$ cat src/rtl/fan_batch_sched_if.sv
// Purpose: handshake bundle between an element source, fan_batch_sched and the fan reduction network.
// Ports:   input stream (in_valid/in_ready/in_data/in_row/in_last), lane vector out (out_valid/out_ready/out_line),
//          tile_done pulse and batch_cnt status. slave = scheduler side, master = testbench/upstream side.
interface fan_batch_sched_if #(
  parameter int N_STACK = 4,
  parameter int DW_DATA = 32,
  parameter int DW_ROW  = 4,
  parameter int NUM_IN  = 8
) ();
  localparam int DW_LINE = N_STACK*DW_DATA + DW_ROW + 4;

  logic                        in_valid;
  logic                        in_ready;
  logic [N_STACK*DW_DATA-1:0]  in_data;
  logic [DW_ROW-1:0]           in_row;
  logic                        in_last;
  logic                        out_valid;
  logic                        out_ready;
  logic [NUM_IN*DW_LINE-1:0]   out_line;
  logic                        tile_done;
  logic [15:0]                 batch_cnt;

  modport slave (
    input  in_valid, in_data, in_row, in_last, out_ready,
    output in_ready, out_valid, out_line, tile_done, batch_cnt
  );

  modport master (
    output in_valid, in_data, in_row, in_last, out_ready,
    input  in_ready, out_valid, out_line, tile_done, batch_cnt
  );
endinterface

$ cat src/rtl/fan_batch_sched.sv
// Purpose: packs up to NUM_IN row-tagged stacks into one lane vector with per-lane ctrl nibbles
//          {valid, keep, seg_start, seg_end}, issues it, and signals tile_done after the network drains.
// Latency: out_valid rises the cycle after the closing accept (or FLUSH_TIMEOUT+1 cycles after the last accept).
// Backpressure: in_ready is low outside FILL; out_line is held while out_valid & !out_ready.
// Ports: clk, rst_n (async, active-low) and the slave side of fan_batch_sched_if; all outputs registered.
module fan_batch_sched #(
  parameter int N_STACK       = 4,
  parameter int DW_DATA       = 32,
  parameter int DW_ROW        = 4,
  parameter int NUM_IN        = 8,
  parameter int FAN_LAT       = 3,
  parameter int FLUSH_TIMEOUT = 16
) (
  input  logic                clk,
  input  logic                rst_n,
  fan_batch_sched_if.slave    bus
);
  localparam int DW_STK  = N_STACK*DW_DATA;
  localparam int DW_LINE = DW_STK + DW_ROW + 4;
  localparam int CW      = $clog2(NUM_IN+1);
  localparam int TW      = $clog2(FLUSH_TIMEOUT+2);
  localparam int DRW     = $clog2(FAN_LAT+1);

  typedef enum logic [1:0] {S_FILL, S_ISSUE, S_DRAIN} state_t;

  state_t                   state_q;
  logic [CW-1:0]            cnt_q, cnt_d;
  logic [DW_ROW-1:0]        lane_row_q [NUM_IN];
  logic [DW_ROW-1:0]        lane_row_d [NUM_IN];
  logic [DW_STK-1:0]        lane_dat_q [NUM_IN];
  logic [DW_STK-1:0]        lane_dat_d [NUM_IN];
  logic                     last_q;
  logic [TW-1:0]            to_q;
  logic [DRW-1:0]           drn_q;
  logic                     in_ready_q;
  logic                     out_valid_q;
  logic [NUM_IN*DW_LINE-1:0] out_line_q, line_d;
  logic                     tile_done_q;
  logic [15:0]              batch_cnt_q;

  logic                     acc;
  logic                     close_acc;
  logic                     flush;
  logic [NUM_IN:0]          row_chg;

  assign acc       = (state_q == S_FILL) && bus.in_valid && in_ready_q;
  assign close_acc = acc && ((cnt_d == CW'(NUM_IN)) || bus.in_last);
  assign flush     = (state_q == S_FILL) && !acc && (cnt_q != '0) &&
                     (FLUSH_TIMEOUT != 0) && (to_q == TW'(FLUSH_TIMEOUT));

  // Buffer contents as they will be after this cycle's accept, so the closing
  // element is already part of the vector registered on entry to ISSUE.
  always_comb begin
    lane_row_d = lane_row_q;
    lane_dat_d = lane_dat_q;
    cnt_d      = cnt_q;
    if (acc) cnt_d = cnt_q + CW'(1);
    for (int i = 0; i < NUM_IN; i++) begin
      if (acc && (cnt_q == CW'(i))) begin
        lane_row_d[i] = bus.in_row;
        lane_dat_d[i] = bus.in_data;
      end
    end
  end

  // row_chg[i] marks a segment boundary between lane i-1 and lane i; the two
  // outer positions are always boundaries so lane 0 starts and lane NUM_IN-1 ends.
  always_comb begin
    row_chg         = '0;
    row_chg[0]      = 1'b1;
    row_chg[NUM_IN] = 1'b1;
    for (int i = 1; i < NUM_IN; i++) begin
      row_chg[i] = (lane_row_d[i] != lane_row_d[i-1]);
    end
    line_d = '0;
    for (int i = 0; i < NUM_IN; i++) begin
      if (i < int'(cnt_d)) begin
        line_d[i*DW_LINE +: DW_LINE] = {2'b11, row_chg[i],
                                        (i == int'(cnt_d) - 1) | row_chg[i+1],
                                        lane_row_d[i], lane_dat_d[i]};
      end
    end
  end

  always_ff @(posedge clk or negedge rst_n) begin
    if (!rst_n) begin
      state_q     <= S_FILL;
      cnt_q       <= '0;
      for (int i = 0; i < NUM_IN; i++) begin
        lane_row_q[i] <= '0;
        lane_dat_q[i] <= '0;
      end
      last_q      <= 1'b0;
      to_q        <= '0;
      drn_q       <= '0;
      in_ready_q  <= 1'b1;
      out_valid_q <= 1'b0;
      out_line_q  <= '0;
      tile_done_q <= 1'b0;
      batch_cnt_q <= '0;
    end else begin
      tile_done_q <= 1'b0;
      case (state_q)
        S_FILL: begin
          lane_row_q <= lane_row_d;
          lane_dat_q <= lane_dat_d;
          cnt_q      <= cnt_d;
          if (acc) begin
            to_q <= '0;
            if (bus.in_last) last_q <= 1'b1;
          end else if ((cnt_q != '0) && (FLUSH_TIMEOUT != 0)) begin
            to_q <= to_q + TW'(1);
          end
          if (close_acc || flush) begin
            state_q     <= S_ISSUE;
            out_line_q  <= line_d;
            out_valid_q <= 1'b1;
            in_ready_q  <= 1'b0;
            to_q        <= '0;
          end else begin
            // Also re-opens the input one cycle after the tile_done pulse.
            in_ready_q  <= 1'b1;
          end
        end
        S_ISSUE: begin
          if (bus.out_ready) begin
            out_valid_q <= 1'b0;
            batch_cnt_q <= batch_cnt_q + 16'd1;
            cnt_q       <= '0;
            if (last_q) begin
              state_q <= S_DRAIN;
              drn_q   <= DRW'(FAN_LAT);
              last_q  <= 1'b0;
            end else begin
              state_q    <= S_FILL;
              in_ready_q <= 1'b1;
            end
          end
        end
        S_DRAIN: begin
          if (drn_q == '0) begin
            tile_done_q <= 1'b1;
            state_q     <= S_FILL;
          end else begin
            drn_q <= drn_q - DRW'(1);
          end
        end
        default: state_q <= S_FILL;
      endcase
    end
  end

  assign bus.in_ready  = in_ready_q;
  assign bus.out_valid = out_valid_q;
  assign bus.out_line  = out_line_q;
  assign bus.tile_done = tile_done_q;
  assign bus.batch_cnt = batch_cnt_q;
endmodule

$ cat src/flat_wrapper.sv
// flat-port wrapper written by rule: the top's interface ports become plain ports
module fan_batch_sched_flat 
#(
  parameter int N_STACK       = 4,
  parameter int DW_DATA       = 32,
  parameter int DW_ROW        = 4,
  parameter int NUM_IN        = 8,
  parameter int FAN_LAT       = 3,
  parameter int FLUSH_TIMEOUT = 16
)
  (clk, rst_n, bus_in_valid, bus_in_data, bus_in_row, bus_in_last, bus_out_ready, bus_in_ready, bus_out_valid, bus_out_line, bus_tile_done, bus_batch_cnt);
  fan_batch_sched_if #(.N_STACK(N_STACK), .DW_DATA(DW_DATA), .DW_ROW(DW_ROW), .NUM_IN(NUM_IN)) bus_i ();
  input  logic clk;
  input  logic rst_n;
  input wire logic [$bits(bus_i.in_valid)-1:0] bus_in_valid;
  input wire logic [$bits(bus_i.in_data)-1:0] bus_in_data;
  input wire logic [$bits(bus_i.in_row)-1:0] bus_in_row;
  input wire logic [$bits(bus_i.in_last)-1:0] bus_in_last;
  input wire logic [$bits(bus_i.out_ready)-1:0] bus_out_ready;
  output wire logic [$bits(bus_i.in_ready)-1:0] bus_in_ready;
  output wire logic [$bits(bus_i.out_valid)-1:0] bus_out_valid;
  output wire logic [$bits(bus_i.out_line)-1:0] bus_out_line;
  output wire logic [$bits(bus_i.tile_done)-1:0] bus_tile_done;
  output wire logic [$bits(bus_i.batch_cnt)-1:0] bus_batch_cnt;
  assign bus_i.in_valid = bus_in_valid;
  assign bus_i.in_data = bus_in_data;
  assign bus_i.in_row = bus_in_row;
  assign bus_i.in_last = bus_in_last;
  assign bus_i.out_ready = bus_out_ready;
  assign bus_in_ready = bus_i.in_ready;
  assign bus_out_valid = bus_i.out_valid;
  assign bus_out_line = bus_i.out_line;
  assign bus_tile_done = bus_i.tile_done;
  assign bus_batch_cnt = bus_i.batch_cnt;
  fan_batch_sched #(.N_STACK(N_STACK), .DW_DATA(DW_DATA), .DW_ROW(DW_ROW), .NUM_IN(NUM_IN), .FAN_LAT(FAN_LAT), .FLUSH_TIMEOUT(FLUSH_TIMEOUT)) u_core (.clk(clk), .rst_n(rst_n), .bus(bus_i));
endmodule
$ cat config.mk
export PLATFORM = asap7
export DESIGN_NAME = fan_batch_sched_flat
export DESIGN_NICKNAME = d
export VERILOG_FILES = /design/src/rtl/fan_batch_sched_if.sv /design/src/rtl/fan_batch_sched.sv /design/src/flat_wrapper.sv
export SDC_FILE = /design/constraint.sdc
export NUM_CORES = 2
export LEC_CHECK = 0
export BUFFER_PORTS_ARGS = -buffer_cell BUFx2_ASAP7_75t_R
export CORE_MARGIN = 3
export CORE_UTILIZATION = 59
export CORNER = BC
export CTS_CLUSTER_SIZE = 30
export DETAILED_ROUTE_END_ITERATION = 8
export PLACE_DENSITY = 0.82
export SYNTH_ARGS = -nofsm -noshare
export SYNTH_HDL_FRONTEND = slang
export SYNTH_SLANG_ARGS = --single-unit
export TNS_END_PERCENT = 20
$ cat constraint.sdc
# times in ps, capacitances in fF
create_clock -name clk -period 360 [get_ports clk]
set_clock_uncertainty 5 [all_clocks]
set_input_delay 18 -clock clk [delete_from_list [all_inputs] [get_ports clk]]
set_output_delay 18 -clock clk [all_outputs]
set_load 3 [all_outputs]
# ---- After elaboration in Yosys (flattened, before gate mapping)
# Index checks and enable logic that the tools add are counted.
dict set report totals {
  register_bits 2177
  latch_bits 0
  ramBits 0
  mem_bits_ro 0
  in_bits 137
  out_inout_bits 1107
  word_cells 163
  n_memories 0
}
dict set report op_classes {
  add_sub_neg 5
  multipliers 0
  n_div 0
  order_cmp 8
  n_eq_ne 32
  n_shift 0
  muxes 51
  bitwise 7
  reduce_logical 34
}
# op count
set op_table {}
lappend op_table {{136-bit 2-to-1 mux} 8}
lappend op_table {{128-bit 2-to-1 mux} 8}
lappend op_table {{4-bit by 32-bit equality test with 1-bit output (first input constant)} 3}
lappend op_table {{3-bit by 32-bit equality test with 1-bit output (first input constant)} 2}
lappend op_table {{4-bit 2-to-1 mux} 10}
lappend op_table {{2-bit by 32-bit equality test with 1-bit output (first input constant)} 1}
lappend op_table {{32-bit logical NOT} 1}
lappend op_table {{4-bit inequality test} 7}
lappend op_table {{16-bit by 1-bit adder with 16-bit output (second input constant)} 1}
lappend op_table {{4-bit by 3-bit equality test with 1-bit output (second input constant)} 4}
lappend op_table {{3-bit by 4-bit < comparator with 1-bit output (first input constant)} 4}
lappend op_table {{5-bit 2-to-1 mux} 3}
lappend op_table {{1-bit logical AND} 14}
lappend op_table {{2-bit 2-to-1 mux} 7}
lappend op_table {{2-bit inequality test (second input constant)} 5}
lappend op_table {{1-bit 2-to-1 mux} 9}
lappend op_table {{3-bit AND reduction} 3}
lappend op_table {{4-bit by 2-bit equality test with 1-bit output (second input constant)} 2}
lappend op_table {{1-bit by 4-bit < comparator with 1-bit output (first input constant)} 2}
lappend op_table {{2-bit by 4-bit < comparator with 1-bit output (first input constant)} 2}
lappend op_table {{4-bit case mux with 2 select lines} 1}
lappend op_table {{2-bit AND reduction} 4}
lappend op_table {{4-bit AND reduction} 2}
lappend op_table {{1-bit OR} 7}
lappend op_table {{other kinds (20)} 27}

# ---- Longest topological paths before layout
dict set report depth {
  word_depth 10
  ltp_mapped 10
  mapped_depth_nobuf 7
}

# ---- Worst setup path after synthesis
# No wires, ideal clock.
dict set report synth_timing {
  kind {reg2reg}
  startpoint {register u_core.state_q[1]}
  endpoint {register u_core.batch_cnt_q[15], in the netlist u_core.bus.batch_cnt[15]}
  setup_ps 15.4
  t_arrival_ps 259.2
  required_time_ps 339.6
  slack_ps 80.4
  stages_incl_launch_ff 8
  path_buffers 0
  synth_period_minus_slack_ps 279.6
  path_cell_list {DFFASRHQNx1 > INVx1 > OR4x2 > OR4x2 > OR4x2 > OR5x1 > OR3x1 > XNOR2x1}
}
dict set report synth_via {
  elab_chain_cells 2
}
# item line
set synth_rtl {}
lappend synth_rtl {{start, declared} fan_batch_sched.sv:26} ;# state_t state_q;
lappend synth_rtl {{start signal, assigned} fan_batch_sched.sv:87} ;# state_q <= S_FILL;
lappend synth_rtl {{start signal, assigned} fan_batch_sched.sv:115} ;# state_q <= S_ISSUE;
lappend synth_rtl {{start signal, assigned} fan_batch_sched.sv:131} ;# state_q <= S_DRAIN;
lappend synth_rtl {{2-bit by 1-bit equality test with 1-bit output} fan_batch_sched.sv:103} ;# case (state_q)
lappend synth_rtl {{2-bit AND reduction (no source line)} -}
lappend synth_rtl {{end signal, assigned} fan_batch_sched.sv:128} ;# batch_cnt_q <= batch_cnt_q + 16'd1;
lappend synth_rtl {{end, declared} fan_batch_sched.sv:39} ;# logic [15:0] batch_cnt_q;
# Every way passes these cells.
# A chain may end at the register's enable or synchronous reset.

# ---- Worst setup path in the final report
dict set report layout_timing {
  startpoint {register u_core.state_q[0]}
  endpoint {register u_core.out_line_q[317], in the netlist u_core.bus.out_line[317]}
}
dict set report layout_via {
  elab_chain_cells 9
  elab_cells_between_ends 17
  cone_classes {1 x order compare; 1 x eq/ne; 3 x mux; 12 x reduce/logical}
}
# item line
set layout_rtl {}
lappend layout_rtl {{2-bit logical NOT (*)} {fan_batch_sched.sv:46, fan_batch_sched.sv:48, fan_batch_sched.sv:103}}
lappend layout_rtl {{1-bit logical AND (2 in a row)} fan_batch_sched.sv:46} ;# assign acc = (state_q == S_FILL) && bus.in_valid && in_ready_q;
lappend layout_rtl {{4-bit 2-to-1 mux or 1-bit logical NOT (tied branches)} {fan_batch_sched.sv:57, fan_batch_sched.sv:48}}
lappend layout_rtl {{4-bit equality test or 1-bit logical AND (tied branches)} {fan_batch_sched.sv:47, fan_batch_sched.sv:48}}
lappend layout_rtl {{1-bit logical OR or 1-bit logical AND (tied branches)} {fan_batch_sched.sv:47, fan_batch_sched.sv:48}}
lappend layout_rtl {{1-bit logical AND, on equally long branches} {fan_batch_sched.sv:47, fan_batch_sched.sv:49}}
lappend layout_rtl {{1-bit logical OR} fan_batch_sched.sv:114} ;# if (close_acc || flush) begin
lappend layout_rtl {{2-bit AND reduction (no source line)} -}
lappend layout_rtl {{end signal, assigned} fan_batch_sched.sv:116} ;# out_line_q <= line_d;
lappend layout_rtl {{end, declared} fan_batch_sched.sv:37} ;# logic [NUM_IN*DW_LINE-1:0] out_line_q, line_d;
# Every way passes the cells marked *; elsewhere a longest branch is shown, timed or not.

==> summary.txt <==
Run status
  • Status: finished, violations left
  • Failing checks: negative setup slack

Timing
  • Crit path time final: about 360 ps
  • Max Clock Freq: 2.76 GHz
  • Final Hold Fails: 0
  • Final Setup Violations: 4
  • Fin Setup TNS: -5.43 ps
  • Final setup margin: -1.96 ps
  • Slew headroom: 0.188
  • Period utilization: 1.01
  • Pins over their slew limit: 0
  • Worst Max-Slew Pin Slew: 260 ps

Route
  • Vias: 95938
  • Post-Route WL: 40300 um
  • Post-route ant nets: 0
  • Drt initial violations: about 3200
  • Drt first pass iters: 5
  • DR WL/cell: 3.26 um
  • Vias per inst: ~7.8
  • Residual DRC: 0

Synth
  • Most frequent cells after synthesis: DFFASRHQNx1, INVx1, AO21x1
  • Top post-synthesis cells by area: DFFASRHQNx1, AO22x1, AO21x1
  • Yosys top cell area share: 0.634
  • Area leader, netlist: DFFASRHQNx1
  • Synth cell types: 37
  • Post-synthesis cell count: 7665
  • Sequential fraction of the synthesis area: 0.634
  • Synthesized cell area: 0.00130 mm2
  • Post-synthesis async set-or-reset flop share: 1.00
  • Cell with the most instances after synthesis: DFFASRHQNx1
  • Synth Warn #: 1
  • FF+latch count, synth: 2167
  • Average size of a mapped cell: 0.169 um2
  • Top FF cell, synth: DFFASRHQNx1

Global route
  • Largest net degree at the start of global routing: 102
  • GRT overflow: 0
  • First-pass GRT wire length: 56700 um
  • GRT Total Usage: 0.166
  • Vias in the first global route: ~84000

Clock network
  • Clock slew seen by the registers of the worst setup and hold paths: 18 ps
  • H-tree depth: 3
  • Max Root-Sink Buffers: 3
  • Num CTS Buffers: 104
  • Root Buffer: BUFx16f
  • Clock sink total: 2167
  • Later-pin clock latency in the skew report: 95 ps
  • CTS tree: done

Hold path
  • Hold Crit Class: in -> reg

Setup path
  • RR Endpoint: u_core.bus.out_line[317]$_DFFE_PN0P_
  • CP startpoint: u_core.state_q[0]$_DFFE_PN0P_
  • Worst Path Required: 419 ps
  • Worst R2R Path Depth: 7
  • CP Class: reg -> reg
  • CP delay by family, top: compound AO/OA/AOI/OAI gates
  • CP Launch Type: register
  • CP bufs+invs: 2
  • Largest stage delay on the critical path: 59 ps
  • CP max-delay cell: DFFASRHQNx1
  • WP depth: 7
  • Worst R2R Start: u_core.state_q[0]$_DFFE_PN0P_
  • Critical path arrival: 421 ps
  • Worst-path cell chain: NAND2x2, AOI21x1, OA211x2, AOI21x1, BUFx6f, BUFx6f, AO22x1
  • Setup crit end kind: register
  • R2r setup slk: -2 ps
  • CP endpoint: u_core.bus.out_line[317]$_DFFE_PN0P_
  • Crit path max fanout: 90

Pwr
  • Pwr dens: 24900 mW/mm2
  • Share of power burned in registers: 0.401
  • Leakage power total: 713 nW
  • Psw: 14.4 mW
  • Clock share of power: 0.194
  • Combinational share of power: 0.405
  • Switching Fraction: 0.358
  • Internal cell power: 25.7 mW
  • Maximum vdd drop: 9.60 mV
  • Total Power Consumption: about 40 mW

Die
  • Die height: about 53 um
  • Initial core utilization: 0.596
  • I/O pin count: between 1000 and 1500
  • Die area: 0.00279 mm2
  • DIE WIDTH: between 50 and 60 um
  • Core area: approximately 0.0022 mm2
  • Core Rows: 172

Cells and area
  • Final Core Density: 0.742
  • Multi-input gate area in the final layout: 368 um2
  • Net total in the final layout: 11973
  • Register Area: 821 um2
  • Fraction of layout cells with a size suffix above 1: 0.264
  • Synth-to-layout area growth: 24.5%
  • Fill cell count: 8308
  • Diode count: 0

Placed design
  • Final Wtd Congestion: 0.617
  • Pre-CTS setup slack: -21.1 ps
  • Post-DP HPWL: 27100 um
  • Port bufs: 1243

Job
  • Max-cap violations: 0
layout make-up:
type | count | area share
Clock buffer | 150 | 0.0328
Clock inverter | 46 | 0.00371
Inverter | 1396 | 0.0379
Multi-Input combinational cell | 3473 | 0.228
Sequential cell | 2167 | 0.509
Tap cell | 431 | 0.00779
Tie cell | 2167 | 0.0588
Timing Repair Buffer | 2527 | 0.122
routing by layer:
layer | vias to the layer above | GRT usage | wire [um]
M7 | - | 0.000473 | 24
M6 | 4 | 0.000591 | 32
M4 | 1311 | 0.0936 | 8840
M1 | 30667 | - | -
M2 | 52194 | 0.339 | 9710
M5 | 26 | 0.0549 | 2300
M3 | 11736 | 0.334 | 19400
worst min-delay path, delay by kind of cell:
kind | cells | cell delay (ps)
buf+inv | 6 | 80
compound gates | 1 | 22
worst min path at each step:
| stage | start | endpoint | slack [ps] | cells after the start |
|---|---|---|---|---|
| 3_3_place_gp | rst_n | u_core.bus.out_line[221]$_DFFE_PN0P_ | 15 | 1 |
| 3_5_place_dp | rst_n | u_core.lane_dat_q[853]$_DFFE_PN0P_ | 16 | 1 |
| 2_1_floorplan | rst_n | u_core.bus.in_ready$_DFFE_PN1P_ | -13 | 0 |
| 5_1_grt | bus_in_data[17] | u_core.lane_dat_q[785]$_DFFE_PN0P_ | 12 | 8 |
| 4_1_cts | bus_in_data[62] | u_core.lane_dat_q[446]$_DFFE_PN0P_ | 0.001 | 7 |
| 6_report | bus_in_data[103] | u_core.lane_dat_q[231]$_DFFE_PN0P_ | 17 | 7 |
placed cells by master, fill, tap and decap left out, types with 11 or more instances in the layout:
| cell type | n |
|---|---|
| AO21x1 | 832 |
| AO22x1 | 785 |
| AO22x2 | 15 |
| OA21x2 | 272 |
| BUFx2 | 2254 |
| BUFx24 | 104 |
| XNOR2x2 | 31 |
| INVx5 | 11 |
| BUFx8 | 14 |
| NOR2x1 | 794 |
| XOR2x2 | 40 |
| NAND2x1 | 271 |
| BUFx3 | 185 |
| AND3x1 | 13 |
| BUFx12 | 19 |
| DFFASRHQNx1 | 2167 |
| OR3x1 | 22 |
| BUFx6f | 92 |
| OAI22x1 | 270 |
| TIEHIx1 | 2167 |
| INVx1 | 1392 |
| INVx3 | 19 |
| AND2x2 | 32 |
per-stage QoR:
step / hold WS, ps / instance area (um2) / instances
3_3_place_gp: 15.4 / 1480 / 11141
2_1_floorplan: -12.8 / 1390 / 9831
3_5_place_dp: 15.8 / 1480 / 11141
4_1_cts: 0.00110 / 1610 / 12338
6_report: 16.7 / 1610 / 12357
5_1_grt: 11.7 / 1610 / 12357
power by group through the flow:
stage	clock network (mW)	registers (mW)	logic (mW)
finish	7.78	16.1	16.2
global route	7.98	16.2	16.8
CTS	7.73	16.1	15.9
detailed placement	0	16.2	15.2
global placement	0	16.2	15.0
floorplan	0	16.0	10.9
logic make-up (layout without fill, tap and decap cells):
| logic type | Yosys count | after routing | synth area share |
|---|---|---|---|
| AOI/OAI and AO/OA | 2220 | 2220 | 0.194 |
| DFF | 2167 | 2167 | 0.634 |
| buffers and inverters | 2024 | 4119 | 0.0827 |
| and+or+nand+nor | 1181 | 1181 | 0.0804 |
| xor gates and xnor gates | 72 | 72 | 0.00893 |
| other | 1 | 2167 | 0.0000338 |
repair_timing:
item / 4_1_cts / 5_1_grt
endpoints found under the hold margin: 2851 / 0
setup buffers: 1 / 19
setup endpoints to repair: 33 / 159
hold buffers: 1000 / 0
gates resized for setup: 3 / 19
pin swaps: 3 / 16
flip-flops by register name, summed over array words and instances (netlist names):
signal	count
u_core.bus.batch_cnt	16
u_core.bus.in_ready	1
u_core.bus.out_line	1078
u_core.bus.out_valid	1
u_core.bus.tile_done	1
u_core.cnt_q	4
u_core.drn_q	2
u_core.lane_dat_q	1024
u_core.lane_row_q	32
u_core.last_q	1
u_core.state_q	2
u_core.to_q	5
No activity file was read; power rests on OpenSTA's default activity.
